<file path="src/rtl/cgra_cfg_pkg.sv">
// Shared types for the CGRA configuration sequencer.
//   cfg_state_t : sequencer state encoding (2 bits)
//   cfg_entry_t : one buffered configuration word {last, addr, data}
//   CFG_ADDR_W / CFG_DATA_W : default config address/data widths
package cgra_cfg_pkg;

  localparam int CFG_ADDR_W = 32;
  localparam int CFG_DATA_W = 32;

  typedef enum logic [1:0] {
    IDLE   = 2'd0,
    LOAD   = 2'd1,
    SETTLE = 2'd2,
    RUN    = 2'd3
  } cfg_state_t;

  typedef struct packed {
    logic                  last;
    logic [CFG_ADDR_W-1:0] addr;
    logic [CFG_DATA_W-1:0] data;
  } cfg_entry_t;

endpackage

</file>
<file path="src/rtl/cgra_config_sequencer_fifo.sv">
// Synchronous word FIFO with flush, used to buffer host configuration words.
// Ports:
//   clk_in, reset_in : clock, asynchronous active-high reset
//   flush            : empties the FIFO on the next edge (wins over push/pop)
//   push, wdata      : write request and data (ignored when full)
//   pop, rdata       : read request (ignored when empty); rdata shows the head
//   full, empty      : occupancy flags from pointer-plus-wrap-bit compare
//   count            : current number of entries
module cfg_word_fifo
#(
  parameter int DEPTH = 4,
  parameter int WIDTH = 65
) (
  input  logic                     clk_in,
  input  logic                     reset_in,
  input  logic                     flush,
  input  logic                     push,
  input  logic                     pop,
  input  logic [WIDTH-1:0]         wdata,
  output logic [WIDTH-1:0]         rdata,
  output logic                     full,
  output logic                     empty,
  output logic [$clog2(DEPTH):0]   count
);

  localparam int PW = $clog2(DEPTH);
  localparam logic [PW:0] PTR_ONE = (PW + 1)'(1);

  logic [WIDTH-1:0] mem [DEPTH];
  logic [PW:0]      wr_ptr;
  logic [PW:0]      rd_ptr;
  logic             do_push;
  logic             do_pop;

  // Same index with differing wrap bits means the writer has lapped the reader.
  assign empty   = (wr_ptr == rd_ptr);
  assign full    = (wr_ptr[PW] != rd_ptr[PW]) && (wr_ptr[PW-1:0] == rd_ptr[PW-1:0]);
  assign count   = wr_ptr - rd_ptr;
  assign do_push = push && !full;
  assign do_pop  = pop && !empty;
  assign rdata   = mem[rd_ptr[PW-1:0]];

  always_ff @(posedge clk_in or posedge reset_in) begin
    if (reset_in) begin
      wr_ptr <= '0;
      rd_ptr <= '0;
    end else if (flush) begin
      wr_ptr <= '0;
      rd_ptr <= '0;
    end else begin
      if (do_push) wr_ptr <= wr_ptr + PTR_ONE;
      if (do_pop)  rd_ptr <= rd_ptr + PTR_ONE;
    end
  end

  always_ff @(posedge clk_in) begin
    if (do_push) mem[wr_ptr[PW-1:0]] <= wdata;
  end

endmodule

</file>
<file path="src/rtl/cgra_config_sequencer.sv">
// Sequences a configuration bitstream from a host valid/ready stream into the
// CGRA fabric, one word per cycle, then waits a settle interval and raises run.
// Ports:
//   clk_in, reset_in            : clock, asynchronous active-high reset
//   start_in, abort_in          : begin a load / return to idle and flush
//   cfg_valid_in, cfg_ready_out : host word handshake
//   cfg_addr_in, cfg_data_in    : host word, cfg_last_in marks the final word
//   config_addr_out/_data_out   : word presented to the fabric
//   config_en_out               : fabric write strobe, one cycle per word
//   busy_out, run_out           : loading/settling, configuration complete
//   word_count_out              : saturating count of words applied
//   err_out                     : sticky stray-word / discarded-word flag
//
// state  | meaning
// IDLE   | waiting for start, host stream not accepted
// LOAD   | accepting host words and applying them to the fabric
// SETTLE | last word applied, counting down the settle interval
// RUN    | configuration complete, fabric may run
module cgra_config_sequencer
  import cgra_cfg_pkg::*;
#(
  parameter int ADDR_W        = CFG_ADDR_W,
  parameter int DATA_W        = CFG_DATA_W,
  parameter int FIFO_DEPTH    = 4,
  parameter int SETTLE_CYCLES = 8,
  parameter int CNT_W         = 16
) (
  input  logic              clk_in,
  input  logic              reset_in,
  input  logic              start_in,
  input  logic              abort_in,
  input  logic              cfg_valid_in,
  output logic              cfg_ready_out,
  input  logic [ADDR_W-1:0] cfg_addr_in,
  input  logic [DATA_W-1:0] cfg_data_in,
  input  logic              cfg_last_in,
  output logic [ADDR_W-1:0] config_addr_out,
  output logic [DATA_W-1:0] config_data_out,
  output logic              config_en_out,
  output logic              busy_out,
  output logic              run_out,
  output logic [CNT_W-1:0]  word_count_out,
  output logic              err_out
);

  localparam int ENTRY_W = 1 + ADDR_W + DATA_W;
  localparam int FPW     = $clog2(FIFO_DEPTH);
  localparam int SW      = (SETTLE_CYCLES > 1) ? $clog2(SETTLE_CYCLES) : 1;
  localparam logic [SW-1:0]    SETTLE_LOAD = SW'(SETTLE_CYCLES - 1);
  localparam logic [SW-1:0]    SETTLE_ONE  = SW'(1);
  localparam logic [FPW:0]     FIFO_ONE    = (FPW + 1)'(1);
  localparam logic [CNT_W-1:0] CNT_ONE     = CNT_W'(1);

  cfg_state_t state;
  cfg_state_t state_next;

  logic [ENTRY_W-1:0] fifo_wdata;
  logic [ENTRY_W-1:0] fifo_rdata;
  logic [FPW:0]       fifo_count;
  logic               fifo_full;
  logic               fifo_empty;
  logic               fifo_push;
  logic               fifo_pop;
  logic               fifo_flush;
  logic               head_last;
  logic [ADDR_W-1:0]  head_addr;
  logic [DATA_W-1:0]  head_data;
  logic               start_take;
  logic               last_pop;
  logic               discard;
  logic               stray_word;
  logic [SW-1:0]      settle_cnt;

  assign head_last = fifo_rdata[ENTRY_W-1];
  assign head_addr = fifo_rdata[DATA_W +: ADDR_W];
  assign head_data = fifo_rdata[DATA_W-1:0];
  assign fifo_wdata = {cfg_last_in, cfg_addr_in, cfg_data_in};

  assign start_take    = start_in && !abort_in && ((state == IDLE) || (state == RUN));
  assign cfg_ready_out = (state == LOAD) && !fifo_full;
  assign fifo_push     = cfg_valid_in && cfg_ready_out;
  // An abort cycle applies nothing, so the word count freezes where it was.
  assign fifo_pop      = (state == LOAD) && !fifo_empty && !abort_in;
  assign last_pop      = fifo_pop && head_last;
  // Anything queued behind the last word, or arriving with it, is dropped.
  assign discard       = last_pop && ((fifo_count > FIFO_ONE) || fifo_push);
  assign stray_word    = cfg_valid_in && ((state == IDLE) || (state == RUN));
  assign fifo_flush    = abort_in || start_take || last_pop;

  assign busy_out = (state == LOAD) || (state == SETTLE);
  assign run_out  = (state == RUN);

  cfg_word_fifo #(
    .DEPTH (FIFO_DEPTH),
    .WIDTH (ENTRY_W)
  ) u_fifo (
    .clk_in   (clk_in),
    .reset_in (reset_in),
    .flush    (fifo_flush),
    .push     (fifo_push),
    .pop      (fifo_pop),
    .wdata    (fifo_wdata),
    .rdata    (fifo_rdata),
    .full     (fifo_full),
    .empty    (fifo_empty),
    .count    (fifo_count)
  );

  always_ff @(posedge clk_in or posedge reset_in) begin
    if (reset_in) state <= IDLE;
    else          state <= state_next;
  end

  always_comb begin
    state_next = state;
    if (abort_in) begin
      state_next = IDLE;
    end else begin
      case (state)
        IDLE:    if (start_in) state_next = LOAD;
        LOAD:    if (last_pop) state_next = SETTLE;
        SETTLE:  if (settle_cnt == '0) state_next = RUN;
        RUN:     if (start_in) state_next = LOAD;
        default: state_next = IDLE;
      endcase
    end
  end

  always_ff @(posedge clk_in or posedge reset_in) begin
    if (reset_in) begin
      settle_cnt <= '0;
    end else if ((state == LOAD) && (state_next == SETTLE)) begin
      settle_cnt <= SETTLE_LOAD;
    end else if ((state == SETTLE) && (settle_cnt != '0)) begin
      settle_cnt <= settle_cnt - SETTLE_ONE;
    end
  end

  always_ff @(posedge clk_in or posedge reset_in) begin
    if (reset_in) begin
      config_addr_out <= '0;
      config_data_out <= '0;
      config_en_out   <= 1'b0;
      word_count_out  <= '0;
      err_out         <= 1'b0;
    end else begin
      config_en_out <= fifo_pop;
      if (fifo_pop) begin
        config_addr_out <= head_addr;
        config_data_out <= head_data;
      end
      if (start_take) begin
        word_count_out <= '0;
      end else if (fifo_pop && (word_count_out != '1)) begin
        word_count_out <= word_count_out + CNT_ONE;
      end
      if (start_take)                err_out <= 1'b0;
      else if (stray_word || discard) err_out <= 1'b1;
    end
  end

endmodule

</file>
<file path="config.mk">
export PLATFORM = ihp-sg13g2
export DESIGN_NAME = cgra_config_sequencer
export DESIGN_NICKNAME = d
export VERILOG_FILES = /design/src/rtl/cgra_cfg_pkg.sv /design/src/rtl/cgra_config_sequencer_fifo.sv /design/src/rtl/cgra_config_sequencer.sv
export SDC_FILE = /design/constraint.sdc
export NUM_CORES = 1
export LEC_CHECK = 0
export ABC_AREA = 1
export BUFFER_PORTS_ARGS = -buffer_cell sg13g2_buf_2
export CAP_MARGIN = 30
export CORE_MARGIN = 20
export CORE_UTILIZATION = 50
export CTS_CLUSTER_SIZE = 6
export DETAILED_ROUTE_END_ITERATION = 12
export PLACE_DENSITY = 0.75
export SLEW_MARGIN = 10
export SYNTH_ARGS = -nofsm -noshare
export SYNTH_HDL_FRONTEND = slang
export SYNTH_SLANG_ARGS = --single-unit
</file>
<file path="constraint.sdc">
create_clock -name clk_in -period 2.02 [get_ports clk_in]
set_input_delay 0.202 -clock clk_in [delete_from_list [all_inputs] [get_ports clk_in]]
set_output_delay 0.202 -clock clk_in [all_outputs]
set_load 0.005 [all_outputs]
</file>
Word-level counts from Yosys, hierarchy flattened
Memory sizes are Yosys's and may differ from the RTL's. Index checks and enable logic that the tools add are counted.

Add/subtract/negate cells: 5. Magnitude comparators: 1. Equality and inequality tests: 8. Muxes and demuxes: 17. Reductions and logical operators: 33.

Operator list (number): 16-bit two-way mux (2); 3-bit two-way mux (6); 16-bit by 1-bit adder with 16-bit output, second input constant (1); 16-bit inequality test, second input constant (1); 1-bit logical AND (15); 2-bit nonzero test (5); 2-bit two-way mux (4); 3-bit by 1-bit adder with 3-bit output, second input constant (2); 2-bit == test, second input constant (3); 1-bit logical OR (6); 2-bit one-hot mux with 3 select lines (1); 1-bit two-way mux (4); 3-bit == test (1); 3-bit by 1-bit > comparator with 1-bit output, second input constant (1); 1-bit logical NOT (3); 3-bit logical NOT (1); 3-bit nonzero test (1); 3-bit by 1-bit subtractor with 3-bit output, second input constant (1); 3-bit subtractor (1); 2-bit by 1-bit == test with 1-bit output, second input constant (1); 2-bit == test (1); 2-bit logical NOT (1); 2-bit OR reduction (1); 1-bit inequality test (1).

Register bits after elaboration: 93. Memory bits (writable): 260. Input bits: 70. Output and inout port bits: 85. Logic and storage cells: 74. Memories kept: 1.

Memory list: u_fifo.mem (depth 4, width 65, rd ports 1, clocked after Yosys merged registers in 0, wr ports 1, RTL line cgra_config_sequencer_fifo.sv:29) `logic [WIDTH-1:0] mem [DEPTH];`.

Longest topological paths before layout
Gate-level depths: netlist (run 1).

Depth after elaboration: 11. Depth in mapped cells: 13. Depth with buffers taken out: 11.

Cells and area by module
From an unflattened synthesis (run 1), not the netlist that was laid out.

Cells, all modules: 1876. Area, all modules: 31624.3 sq um.

Modules (own cells, without submodules): cfg_word_fifo (instances 1, cells an instance 1581, area each 24970.9 sq um, seq. area each 13031.0 sq um); cgra_config_sequencer (instances 1, cells an instance 295, area each 6653.4 sq um, seq. area each 4262.0 sq um).

Worst setup path before layout (run 1)
Ideal clock, no wire load.

Path kind: register to register. Start point: register word_count_out[0]. End point: register word_count_out[9]. Library setup time: 120 ps. Data arrival time: 1510 ps. Data required time: 1900 ps. Path slack: 390 ps. Stages on the path, launching flop included: 13. Path buffers: 2. Clock period less this slack: 1630 ps. Path through: dfrbpq_1 > nand2_2 > nor3_2 > nand4_1 > nor3_2 > nand4_1 > nor3_2 > nand3_1 > buf_4 > nand2_2 > buf_8 > nand3_1 > nand2_1.

Cells in the longest elaborated chain, start to end: 3. Elaborated cells on any way between the ends: 6. Classes of those cells: add/sub: 1; eq/ne: 1; mux: 2; reduce/logical: 2.

RTL lines: start, declared (RTL line cgra_config_sequencer.sv:42) `output logic [CNT_W-1:0] word_count_out,`; start signal, assigned (RTL line cgra_config_sequencer.sv:155) `word_count_out <= word_count_out + CNT_ONE;`; 16-bit by 1-bit adder with 16-bit output or 16-bit inequality test (tied branches) (RTL line cgra_config_sequencer.sv:155, cgra_config_sequencer.sv:154); 16-bit two-way mux or 1-bit logical AND (tied branches) (RTL line cgra_config_sequencer.sv:154) `end else if (fifo_pop && (word_count_out != '1)) begin`; 16-bit two-way mux or 2-bit nonzero test (tied branches).

Several ways; a longest one is shown, not always the timed one. The select of a mux whose other input is x is not followed. A chain may end at the register's enable or synchronous reset.

Final worst setup path (run 1)
Start point: register word_count_out[0]. End point: register word_count_out[8].

Same word-level chain as after synthesis.

==> results of run 1 <==
-- cell families after synthesis --
logic type             count (synthesis)
AO/OA/AOI/OAI                        477
XOR/XNOR                              13
buffers and inverters                214
flip-flops                           353
multiplexers                          18
other                                  1
AND/OR/NAND/NOR                      524
-- registers in the layout, indices dropped and copies added (netlist names) --
signal,cells
settle_cnt,3
config_data_out,32
u_fifo.wr_ptr,3
config_en_out,1
word_count_out,16
u_fifo.mem,260
err_out,1
config_addr_out,32
u_fifo.rd_ptr,3
state,2
-- power by group through the flow --
stage | Sequential [mW] | Combinational [mW] | Clock (mW)
final | 12.0 | 2.39 | 8.18
after global routing | 12.1 | 2.68 | 8.51
after CTS | 12.0 | 2.42 | 8.23
after detailed placement | 12.1 | 2.39 | 0
after global placement | 12.0 | 2.31 | 0
after floorplan | 12.0 | 1.45 | 0
-- per-layer routing --
metal,vias up,track usage,wire (µm)
Metal1,6570,-,-
Metal2,5703,0.232,29700
Metal3,270,0.149,24400
Metal4,0,0.00157,1700
Metal5,-,0,0
-- cell usage in the layout (no fill, tap or decap), types with 2 or more instances in the layout --
master,n
inv_1,96
buf_1,181
buf_4,6
buf_2,171
nor2b_1,2
a22oi_1,65
nand2_1,297
buf_8,3
nor3_2,3
nand2_2,2
mux2_1,18
nand3_1,69
and2_1,2
o21ai_1,305
a21oi_1,59
nor2_1,11
xnor2_1,7
dfrbpq_1,353
xor2_1,6
nor3_1,5
a21o_1,47
buf_16,80
nand4_1,17
nand2b_1,114
tiehi,260
-- cells in the mapped netlist, types with 2 or more instances --
master,instances,area (µm²)
dfrbpq_1,353,17300
nand2_1,297,2160
buf_1,114,827
nor3_1,5,45.4
a22oi_1,65,705
nand4_1,17,185
a21o_1,47,597
and2_1,2,18.1
mux2_1,18,327
nor2b_1,2,18.1
nand2b_1,114,1030
buf_2,3,27.2
nor3_2,3,49.0
o21ai_1,305,2770
inv_1,95,517
nand2_2,2,21.8
xnor2_1,7,102
a21oi_1,59,535
nor2_1,11,79.8
nand3_1,69,626
xor2_1,6,87.1
-- metrics by stage --
stage                util  area (µm²)  setup TNS (ns)  cells
floorplan               -       30000               0   1859
global placement    0.578       32100               0   2095
detailed placement  0.578       32100               0   2095
CTS                 0.644       35700               0   2178
global route        0.645       35800         -0.0101   2183
finish              0.645       35800               0   2183
-- worst max-delay path by stage --
| stage | startpoint | endpoint | slack (ns) | cells after the start |
|---|---|---|---|---|
| 2_1_floorplan | reset_in | config_addr_out[0] | 0.005 | 1 |
| 3_3_place_gp | word_count_out[0] | word_count_out[13] | 0.21 | 11 |
| 6_report | word_count_out[0] | word_count_out[8] | 0.11 | 11 |
| 4_1_cts | word_count_out[0] | word_count_out[8] | 0.1 | 11 |
| 5_1_grt | word_count_out[0] | word_count_out[8] | -0.009 | 11 |
| 3_5_place_dp | word_count_out[0] | word_count_out[8] | 0.11 | 11 |
-- cell type report --
type / count / area [µm²]
sequential: 353 / 17300
inverter: 95 / 517
clock inverter: 1 / 5.44
fill: 2688 / 19700
timing repair buffer: 361 / 3020
multi-input combinational: 1032 / 9390
tie: 260 / 1890
clock buffer: 81 / 3650
-- worst min-delay path, delay by kind of cell --
family	cells	cell delay, ns
AO/OA/AOI/OAI	1	0.07
buffers and inverters	2	0.13
-- repair_timing --
item,4_1_cts,5_1_grt
hold buffers,1,0
endpoints found under the hold margin,1,0
endpoints found under the setup margin,0,8
setup buffers,0,5
==> key figures, run 1 <==
Status
  – Status: finished with violations
  – Failing checks: fanout limit

Die
  – Die X: 277 µm
  – Well Taps: 0
  – Initial Utilization: 0.507
  – Chip height: 277 µm
  – Die area: 0.0768 mm²
  – Area of the core: 0.0555 mm²
  – I/O pins: 155
  – # rows: slightly above 60

Detailed routing
  – DR iter-0 viols: 653
  – DR vias: 12500
  – Routed vias/inst: 5.75
  – Detailed Routing Iterations Pass 1: 4
  – DRC viols: 0
  – Antenna Nets Post-Route: 0
  – Routed WL: 55800 µm
  – Wirelength per Cell: about 26 µm

STA
  – Period minus WS final: 1.91 ns
  – Worst setup margin: 0.107 ns
  – Clock skew: 0.00846 ns
  – Max-fanout violation count: 1
  – Pins over their slew limit: 0
  – Max Freq: 523 MHz
  – Final Hold Vio Count: 0
  – Setup violations, final: 0
  – Slew @ Worst Pin: 0.315 ns
  – Hold_ws: 0.0469 ns
  – Slew margin rel.: 0.874
  – Final period util: 0.947

Synth
  – Simple-Gate Fraction of Synth Area: 0.152
  – Register bit total from synthesis: 353
  – Largest family of logic cells by synthesized area: compound AO/OA/AOI/OAI gates
  – Synth Flop Type: dfrbpq_1
  – Mapped Cells: 1600
  – Sequential fraction of the synthesis area: 0.615
  – Netlist Area Pre-Place: between 0.02 and 0.03 mm²
  – Complex-gate fraction of the synthesized area: 0.164
  – Avg Cell Area, Syn: 17.6 µm²
  – Syn. warnings: 1
  – Mux share of post-synthesis cell area: 0.0116
  – XOR/XNOR Fraction of Synth Area: 0.00671
  – Post-synthesis cell type count: 27

Layout
  – Layout net count: between 2000 and 2500
  – Fraction of layout instances using a drive strength above 1: 0.121
  – Area growth syn-to-layout: 27.3%
  – Antenna Cells: 0

Critical path
  – Worst stage delay on the critical path: roughly 0.23 ns
  – CP Launch Type: flip-flop
  – Crit path max-delay cell type: dfrbpq_1
  – CP bufs+invs: 2
  – CP top delay family: simple AND/OR/NAND/NOR gates
  – R2R cell count: 11
  – Data arrival time of the worst path: about 2.2 ns
  – RR Endpoint: word_count_out[8]
  – R2R setup slack: between 0.1 and 0.15 ns
  – Critical-path cell list: nand2_2 > nor3_2 > nand4_1 > nor3_2 > nand4_1 > nor3_2 > nand3_1 > buf_1 > buf_1 > nand4_1 > nand2_1
  – Crit end category: flip-flop
  – Worst-path fanout max: 8
  – Critical R2R Launch: word_count_out[0]
  – WP data required: 2.28 ns
  – WS Path Type: reg -> reg

CTS
  – Total CTS buffers: 76
  – CTS resizes: 0
  – Worst-path clk slew: approximately 0.020 ns
  – CTS H-tree depth: 4
  – CTS Buffer Depth: 3
  – Clock root cell: buf_8
  – Skew-Pair Late Insertion Delay: 0.39 ns
  – Num Clock Sinks: 353
  – CTS tree: done

Place
  – Pre-CTS setup slack: around 0.11 ns
  – Final GP Congestion: 0.505
  – Final HPWL from detailed placement: just over 40000 µm
  – Port Buffers: 154

Global route
  – Antenna violations before repair: 0
  – Vias in the first global route: around 13000
  – Largest net degree at the start of global routing: 17
  – GR Util All Layers: 0.0936
  – Global route overflow: 0
  – First-pass GRT wire length: roughly 86000 µm

Hold path
  – Hold Path Class: in -> reg
  – Min-delay src: cfg_addr_in[21]
  – Hold Path Sink: u_fifo.mem[3][53]
  – Hold Crit Depth: 3

Power
  – Switching pwr: just over 4 mW
  – Lkg Pwr: 1480 nW
  – Pint: 18.5 mW
  – VDD IR max: 14.6 mV
  – Clock power share: 0.362
  – Seq pwr share: 0.532
  – Sw frac: 0.180
  – Pwr Density: 632 mW/mm²
  – Pwr Total: ~23 mW
  – Combinational power share: 0.106

Flow run
  – Max Cap Violations: 0
(Power assumes the default switching activity.)
==> run 2: changes to the inputs <==
- PLACE_DENSITY: 0.75 -> 0.72
- clock period: 2.02 -> 2.25 ns (I/O delays scaled with it)
==> run 2 against run 1 <==
Compared with the run above: the run still ends with fanout limit unresolved; clock skew increased by 0.0020 ns; non-clock buffer count decreased by 7; utilization decreased by 0.20 points; worst setup slack improved by 0.21 ns; global-route usage decreased by 0.062 points; register-to-register slack improved by 0.21 ns; total power decreased by 10%; final cell count decreased by 0.32%; critical endpoint is now word_count_out[13]; largest cell class unchanged.
==> key figures, run 2 (same netlist as run 1, synthesis figures left out) <==
STA
  – Slew margin rel.: 0.866 (was 0.874)
  – Max Freq: 516 MHz (was 523 MHz)
  – Slew @ Worst Pin: 0.336 ns (was 0.315 ns)
  – Final Hold Vio Count: 0 (unchanged)
  – Final TNS setup: 0 ns (unchanged)
  – Pins over their slew limit: 0 (unchanged)
  – RSZ-0062 raised after global routing: no
  – Max-fanout violation count: 1 (unchanged)
  – Final period util: 0.861 (was 0.947)
  – Period minus WS final: 1.94 ns (was 1.91 ns)
  – Worst setup margin: 0.314 ns (was 0.107 ns)
  – Setup violations, final: 0 (unchanged)
  – Clock skew: 0.0105 ns (was 0.00846 ns)

CTS
  – CTS resizes: 0 (unchanged)
  – Skew-Pair Late Insertion Delay: 0.39 ns (about the same)
  – CTS tree: done (unchanged)
  – Postcts setup bufs: 0 (unchanged)
  – Worst-path clk slew: 0.02 ns (about the same)
  – Total CTS buffers: 76 (unchanged)
  – Clock root cell: buf_8 (unchanged)
  – CTS H-tree depth: 4 (unchanged)
  – Num Clock Sinks: 353 (unchanged)
  – CTS Buffer Depth: 3 (unchanged)

Die
  – Die area: 0.0768 mm² (unchanged)
  – # rows: 62 (unchanged)
  – Well Taps: 0 (unchanged)
  – Chip height: 277 µm (unchanged)
  – I/O pins: 155 (unchanged)
  – Initial Utilization: 0.507 (unchanged)
  – Area of the core: 0.0555 mm² (unchanged)
  – Die X: 277 µm (unchanged)

Critical path
  – R2R setup slack: 0.31 ns (was 0.11 ns)
  – Critical R2R Launch: word_count_out[0] (unchanged)
  – RR Endpoint: word_count_out[13] (was word_count_out[8])
  – R2R cell count: 11 (unchanged)
  – Crit end category: flip-flop (unchanged)
  – Data arrival time of the worst path: 2.21 ns (was 2.18 ns)
  – Critical Path Source: word_count_out[0] (unchanged)
  – CP Launch Type: flip-flop (unchanged)
  – WS Path Type: reg -> reg (unchanged)
  – WP data required: 2.52 ns (was 2.28 ns)
  – Worst-path fanout max: 8 (unchanged)

Global route
  – GR Util All Layers: 0.0930 (was 0.0936)
  – Antenna violations before repair: 0 (unchanged)
  – Vias in the first global route: 12900 (about the same)
  – First-pass GRT wire length: 86100 µm (was 86400 µm)
  – Largest net degree at the start of global routing: 17 (unchanged)
  – Global route overflow: 0 (unchanged)

Detailed routing
  – Wirelength per Cell: 25.1 µm (was 25.6 µm)
  – DR vias: 12300 (was 12500)
  – Metal4 WL: 880 µm (was 1700 µm)
  – Detailed Routing Iterations Pass 1: 4 (unchanged)
  – DR iter-0 viols: 554 (was 653)
  – DRC viols: 0 (unchanged)
  – Antenna Nets Post-Route: 0 (unchanged)
  – WL Metal2: 29700 µm (about the same)
  – Metal3 WL: 24100 µm (was 24400 µm)
  – Routed WL: 54600 µm (was 55800 µm)
  – Routed vias/inst: 5.67 (was 5.75)

Place
  – Port Buffers: 154 (unchanged)
  – Area of placed instances: 0.0320 mm² (was 0.0321 mm²)
  – Pre-CTS setup slack: 0.321 ns (was 0.112 ns)
  – Final GP Congestion: 0.512 (was 0.505)
  – Final HPWL from detailed placement: 41300 µm (was 41400 µm)

Layout
  – Layout fillers: 2726 (was 2688)
  – Layout net count: 2242 (was 2249)
  – Final instance area: 0.0357 mm² (was 0.0358 mm²)
  – Commonest non-fill, non-tap cells in the layout: 353 x dfrbpq_1, 305 x o21ai_1, 297 x nand2_1 (unchanged)
  – Area growth syn-to-layout: 26.9% (was 27.3%)
  – Fraction of layout instances using a drive strength above 1: 0.116 (was 0.121)
  – Antenna Cells: 0 (unchanged)
  – Max FFs per register: 260 (unchanged)
  – Commonest non-fill, non-tap cell in the layout: dfrbpq_1 (unchanged)

Hold path
  – Min-delay src: cfg_addr_in[19] (was cfg_addr_in[21])
  – Hold Path Class: in -> reg (unchanged)
  – Hold Path Sink: u_fifo.mem[3][51] (was u_fifo.mem[3][53])
  – Hold Crit Depth: 3 (unchanged)

Power
  – VDD IR max: 16.6 mV (was 14.6 mV)
  – Lkg Pwr: 1470 nW (was 1480 nW)
  – Pwr Density: 568 mW/mm² (was 632 mW/mm²)
  – Pwr Total: 20.3 mW (was 22.6 mW)

Status
  – Failing checks: fanout limit (unchanged)
  – Status: finished with violations (unchanged)

Flow run
  – Max Cap Violations: 0 (unchanged)
-- run 2: cell count changes in the layout (fill, tap and decap cells not counted), sizes merged --
cell and delta:
buf -7
-- run 2: final cells by class --
| type | count | area, µm² | share of cell area |
|---|---|---|---|
| tie | 260 | 1890 | 0.0529 |
| timing repair buffer | 354 | 2910 | 0.0815 |
| clock buffer | 81 | 3650 | 0.102 |
| clock inverter | 1 | 5.44 | 0.000153 |
| inverter | 95 | 517 | 0.0145 |
| multi-input combinational | 1032 | 9390 | 0.263 |
| sequential | 353 | 17300 | 0.485 |
-- run 2: worst max-delay path by stage --
stage	endpoint	slack [ns]	cells after the start
after CTS	word_count_out[13]	0.31	11
after floorplan	config_addr_out[0]	0.21	1
final	word_count_out[13]	0.31	11
after detailed placement	word_count_out[0]	0.32	11
after global placement	word_count_out[10]	0.44	11
after global routing	word_count_out[10]	0.12	11
-- run 2: timing repair --
item	in CTS	in global routing
endpoints found under the hold margin	1	0
hold buffers	1	0
setup endpoints to repair	0	0
-- run 2: per-layer routing --
layer	vias to the layer above	track usage	part of all wire
Metal1	6566	-	-
Metal2	5616	0.229	0.54
Metal3	148	0.150	0.44
Metal4	0	0.00157	0.016
Metal5	-	0	0
-- run 2: through the flow --
| step | std cells | utilization | hold WS, ns |
|---|---|---|---|
| floorplan | 1859 | - | 0.266 |
| global placement | 2092 | 0.577 | 0.274 |
| detailed placement | 2093 | 0.577 | 0.278 |
| CTS | 2176 | 0.643 | 0.0437 |
| global route | 2176 | 0.643 | 0.0478 |
| finish | 2176 | 0.643 | 0.0769 |
-- run 2: critical path, cell delays in order, from the launching register on --
cell      delay [ns]
dfrbpq_1        0.23
nand2_2         0.10
nor3_2          0.14
nand4_1         0.23
nor3_2          0.17
nand4_1         0.24
nor3_2          0.13
nand3_1         0.13
buf_1           0.16
buf_1           0.16
nand4_1         0.06
nand2_1         0.06
-- run 2: power by group --
part	switching [mW]	total [mW]	internal [mW]
combinational	1.06	2.16	1.10
sequential	0.424	10.8	10.4
clock	2.14	7.33	5.18
total	3.63	20.3	16.6
==> run 3: changes to the inputs <==
- REMOVE_ABC_BUFFERS: unset -> 1
==> run 3 against run 2 <==
Compared with the run above: the flow still finishes with violations (fanout limit); total power decreased by 0.18%; clock power about the same; fmax decreased by 1.8%; worst hold slack got worse by 0.00090 ns; wire length decreased by 0.79%; critical path depth increased by 1; die area unchanged; non-clock buffer count decreased by 3.
==> key figures, run 3 (same netlist as run 1, synthesis figures left out) <==
Status
  – Status: finished with violations (unchanged)
  – Failing checks: fanout limit (unchanged)

Die
  – Initial Utilization: 0.507 (unchanged)
  – Well Taps: 0 (unchanged)
  – I/O pins: 155 (unchanged)
  – # rows: 62 (unchanged)
  – Die X: 277 µm (unchanged)
  – Chip height: 277 µm (unchanged)
  – Area of the core: 0.0555 mm² (unchanged)
  – Die area: 0.0768 mm² (unchanged)

Layout
  – Antenna Cells: 0 (unchanged)
  – Final Core Density: 0.642 (was 0.643)
  – Area growth syn-to-layout: 26.8% (was 26.9%)
  – Max FFs per register: 260 (unchanged)
  – Fraction of layout instances using a drive strength above 1: 0.117 (was 0.116)
  – Commonest non-fill, non-tap cells in the layout: 353 x dfrbpq_1, 305 x o21ai_1, 297 x nand2_1 (unchanged)
  – Layout net count: 2239 (was 2242)
  – Commonest non-fill, non-tap cell in the layout: dfrbpq_1 (unchanged)
  – Layout fillers: 2702 (was 2726)

Detailed routing
  – Antenna Nets Post-Route: 0 (unchanged)
  – DR iter-0 viols: 575 (was 554)
  – Routed WL: 54200 µm (was 54600 µm)
  – Routed vias/inst: 5.68 (was 5.67)
  – Wirelength per Cell: 24.9 µm (was 25.1 µm)
  – Detailed Routing Iterations Pass 1: 4 (unchanged)
  – DRC viols: 0 (unchanged)
  – DR vias: 12400 (was 12300)

STA
  – Final Hold Vio Count: 0 (unchanged)
  – Clock skew: 0.00630 ns (was 0.0105 ns)
  – Final period util: 0.876 (was 0.861)
  – Max Freq: 507 MHz (was 516 MHz)
  – Slew margin rel.: 0.873 (was 0.866)
  – Setup violations, final: 0 (unchanged)
  – Pins over their slew limit: 0 (unchanged)
  – Max-fanout violation count: 1 (unchanged)
  – RSZ-0062 raised after global routing: no (unchanged)
  – Period minus WS final: 1.97 ns (was 1.94 ns)
  – Worst setup margin: 0.279 ns (was 0.314 ns)
  – Slew @ Worst Pin: 0.318 ns (was 0.336 ns)

Critical path
  – RR Endpoint: word_count_out[5] (was word_count_out[13])
  – WP data required: 2.52 ns (about the same)
  – Crit end category: flip-flop (unchanged)
  – R2R cell count: 12 (was 11)
  – WS Path Type: reg -> reg (unchanged)
  – Data arrival time of the worst path: 2.24 ns (was 2.21 ns)
  – Critical R2R Launch: word_count_out[0] (unchanged)
  – Critical Path Source: word_count_out[0] (unchanged)
  – CP Launch Type: flip-flop (unchanged)
  – Worst-path fanout max: 8 (unchanged)
  – Critical Path Sink: word_count_out[5] (was word_count_out[13])
  – R2R setup slack: 0.28 ns (was 0.31 ns)

Global route
  – Global route overflow: 0 (unchanged)
  – GR Util All Layers: 0.0924 (was 0.0930)
  – Antenna violations before repair: 0 (unchanged)
  – First-pass GRT wire length: 85800 µm (was 86100 µm)
  – Vias in the first global route: 12900 (about the same)
  – Largest net degree at the start of global routing: 17 (unchanged)

Flow run
  – Max Cap Violations: 0 (unchanged)

Power
  – Pwr Density: 568 mW/mm² (about the same)
  – Lkg Pwr: 1490 nW (was 1470 nW)
  – Pwr Total: 20.2 mW (was 20.3 mW)
  – VDD IR max: 13.3 mV (was 16.6 mV)

CTS
  – Num Clock Sinks: 353 (unchanged)
  – Worst-path clk slew: 0.02 ns (about the same)
  – Total CTS buffers: 76 (unchanged)
  – Skew-Pair Late Insertion Delay: 0.39 ns (about the same)
  – CTS H-tree depth: 4 (unchanged)
  – CTS Buffer Depth: 3 (unchanged)
  – Clock root cell: buf_8 (unchanged)
  – CTS tree: done (unchanged)
  – CTS resizes: 0 (unchanged)

Place
  – Final GP Congestion: 0.523 (was 0.512)
  – Port Buffers: 154 (unchanged)
  – Pre-CTS setup slack: 0.247 ns (was 0.321 ns)
  – Final HPWL from detailed placement: 40700 µm (was 41300 µm)

Hold path
  – Hold Path Class: in -> reg (unchanged)
-- run 3: worst max-delay path, stage by stage (launching register included) --
cell      delay [ns]
dfrbpq_1        0.24
nand2_2         0.11
nor3_2          0.15
nand4_1         0.14
buf_2           0.12
nor3_2          0.13
nand4_1         0.23
nor3_2          0.13
nand3_1         0.15
nand2_2         0.11
buf_1           0.19
nand3_1         0.11
nand2_1         0.05
-- run 3: report_power, final --
| part | switching [mW] | internal (mW) |
|---|---|---|
| Sequential | 0.443 | 10.4 |
| Clock | 2.14 | 5.18 |
| Combinational | 1.01 | 1.09 |
-- run 3: metrics by stage --
stage | TNS, ns | cell area [µm²] | hold slack (ns) | cells
after floorplan | -756.50 | 29100 | 0.266 | 1740
after global placement | 0 | 31900 | 0.275 | 2088
after detailed placement | 0 | 31900 | 0.279 | 2088
after CTS | 0 | 35600 | 0.0426 | 2171
after global routing | 0 | 35600 | 0.0445 | 2173
final | 0 | 35600 | 0.0760 | 2173
-- run 3: routing by layer --
metal / vias up / wire (µm) / track usage
Metal1: 6562 / - / -
Metal2: 5590 / 28700 / 0.223
Metal3: 197 / 24500 / 0.153
Metal4: 3 / 973 / 0.000224
Metal5: - / 15 / 0
-- run 3: what timing repair did --
| action | CTS | global route |
|---|---|---|
| setup endpoints to repair | 0 | 2 |
| hold endpoints to repair | 1 | 0 |
| hold buffers | 1 | 0 |
| setup buffers | 0 | 2 |
-- run 3: worst min path at each step --
stage,startpoint,endpoint,cells after the start
finish,cfg_addr_in[0],u_fifo.mem[2][32],3
CTS,cfg_addr_in[0],u_fifo.mem[2][32],3
global route,cfg_addr_in[0],u_fifo.mem[2][32],3
floorplan,u_fifo.mem[0][11],u_fifo.mem[0][11],2
detailed placement,u_fifo.mem[1][30],u_fifo.mem[1][30],2
global placement,u_fifo.mem[0][2],u_fifo.mem[0][2],2
-- run 3: layout make-up --
| type | count | area [µm²] | area share |
|---|---|---|---|
| flip-flops and latches | 353 | 17300 | 0.485 |
| multi-input cells | 1032 | 9390 | 0.264 |
| clock buffers | 81 | 3650 | 0.103 |
| repair buffers | 351 | 2880 | 0.0809 |
| tie cells | 260 | 1890 | 0.0530 |
| inverters | 95 | 517 | 0.0145 |
| clock inverters | 1 | 5.44 | 0.000153 |
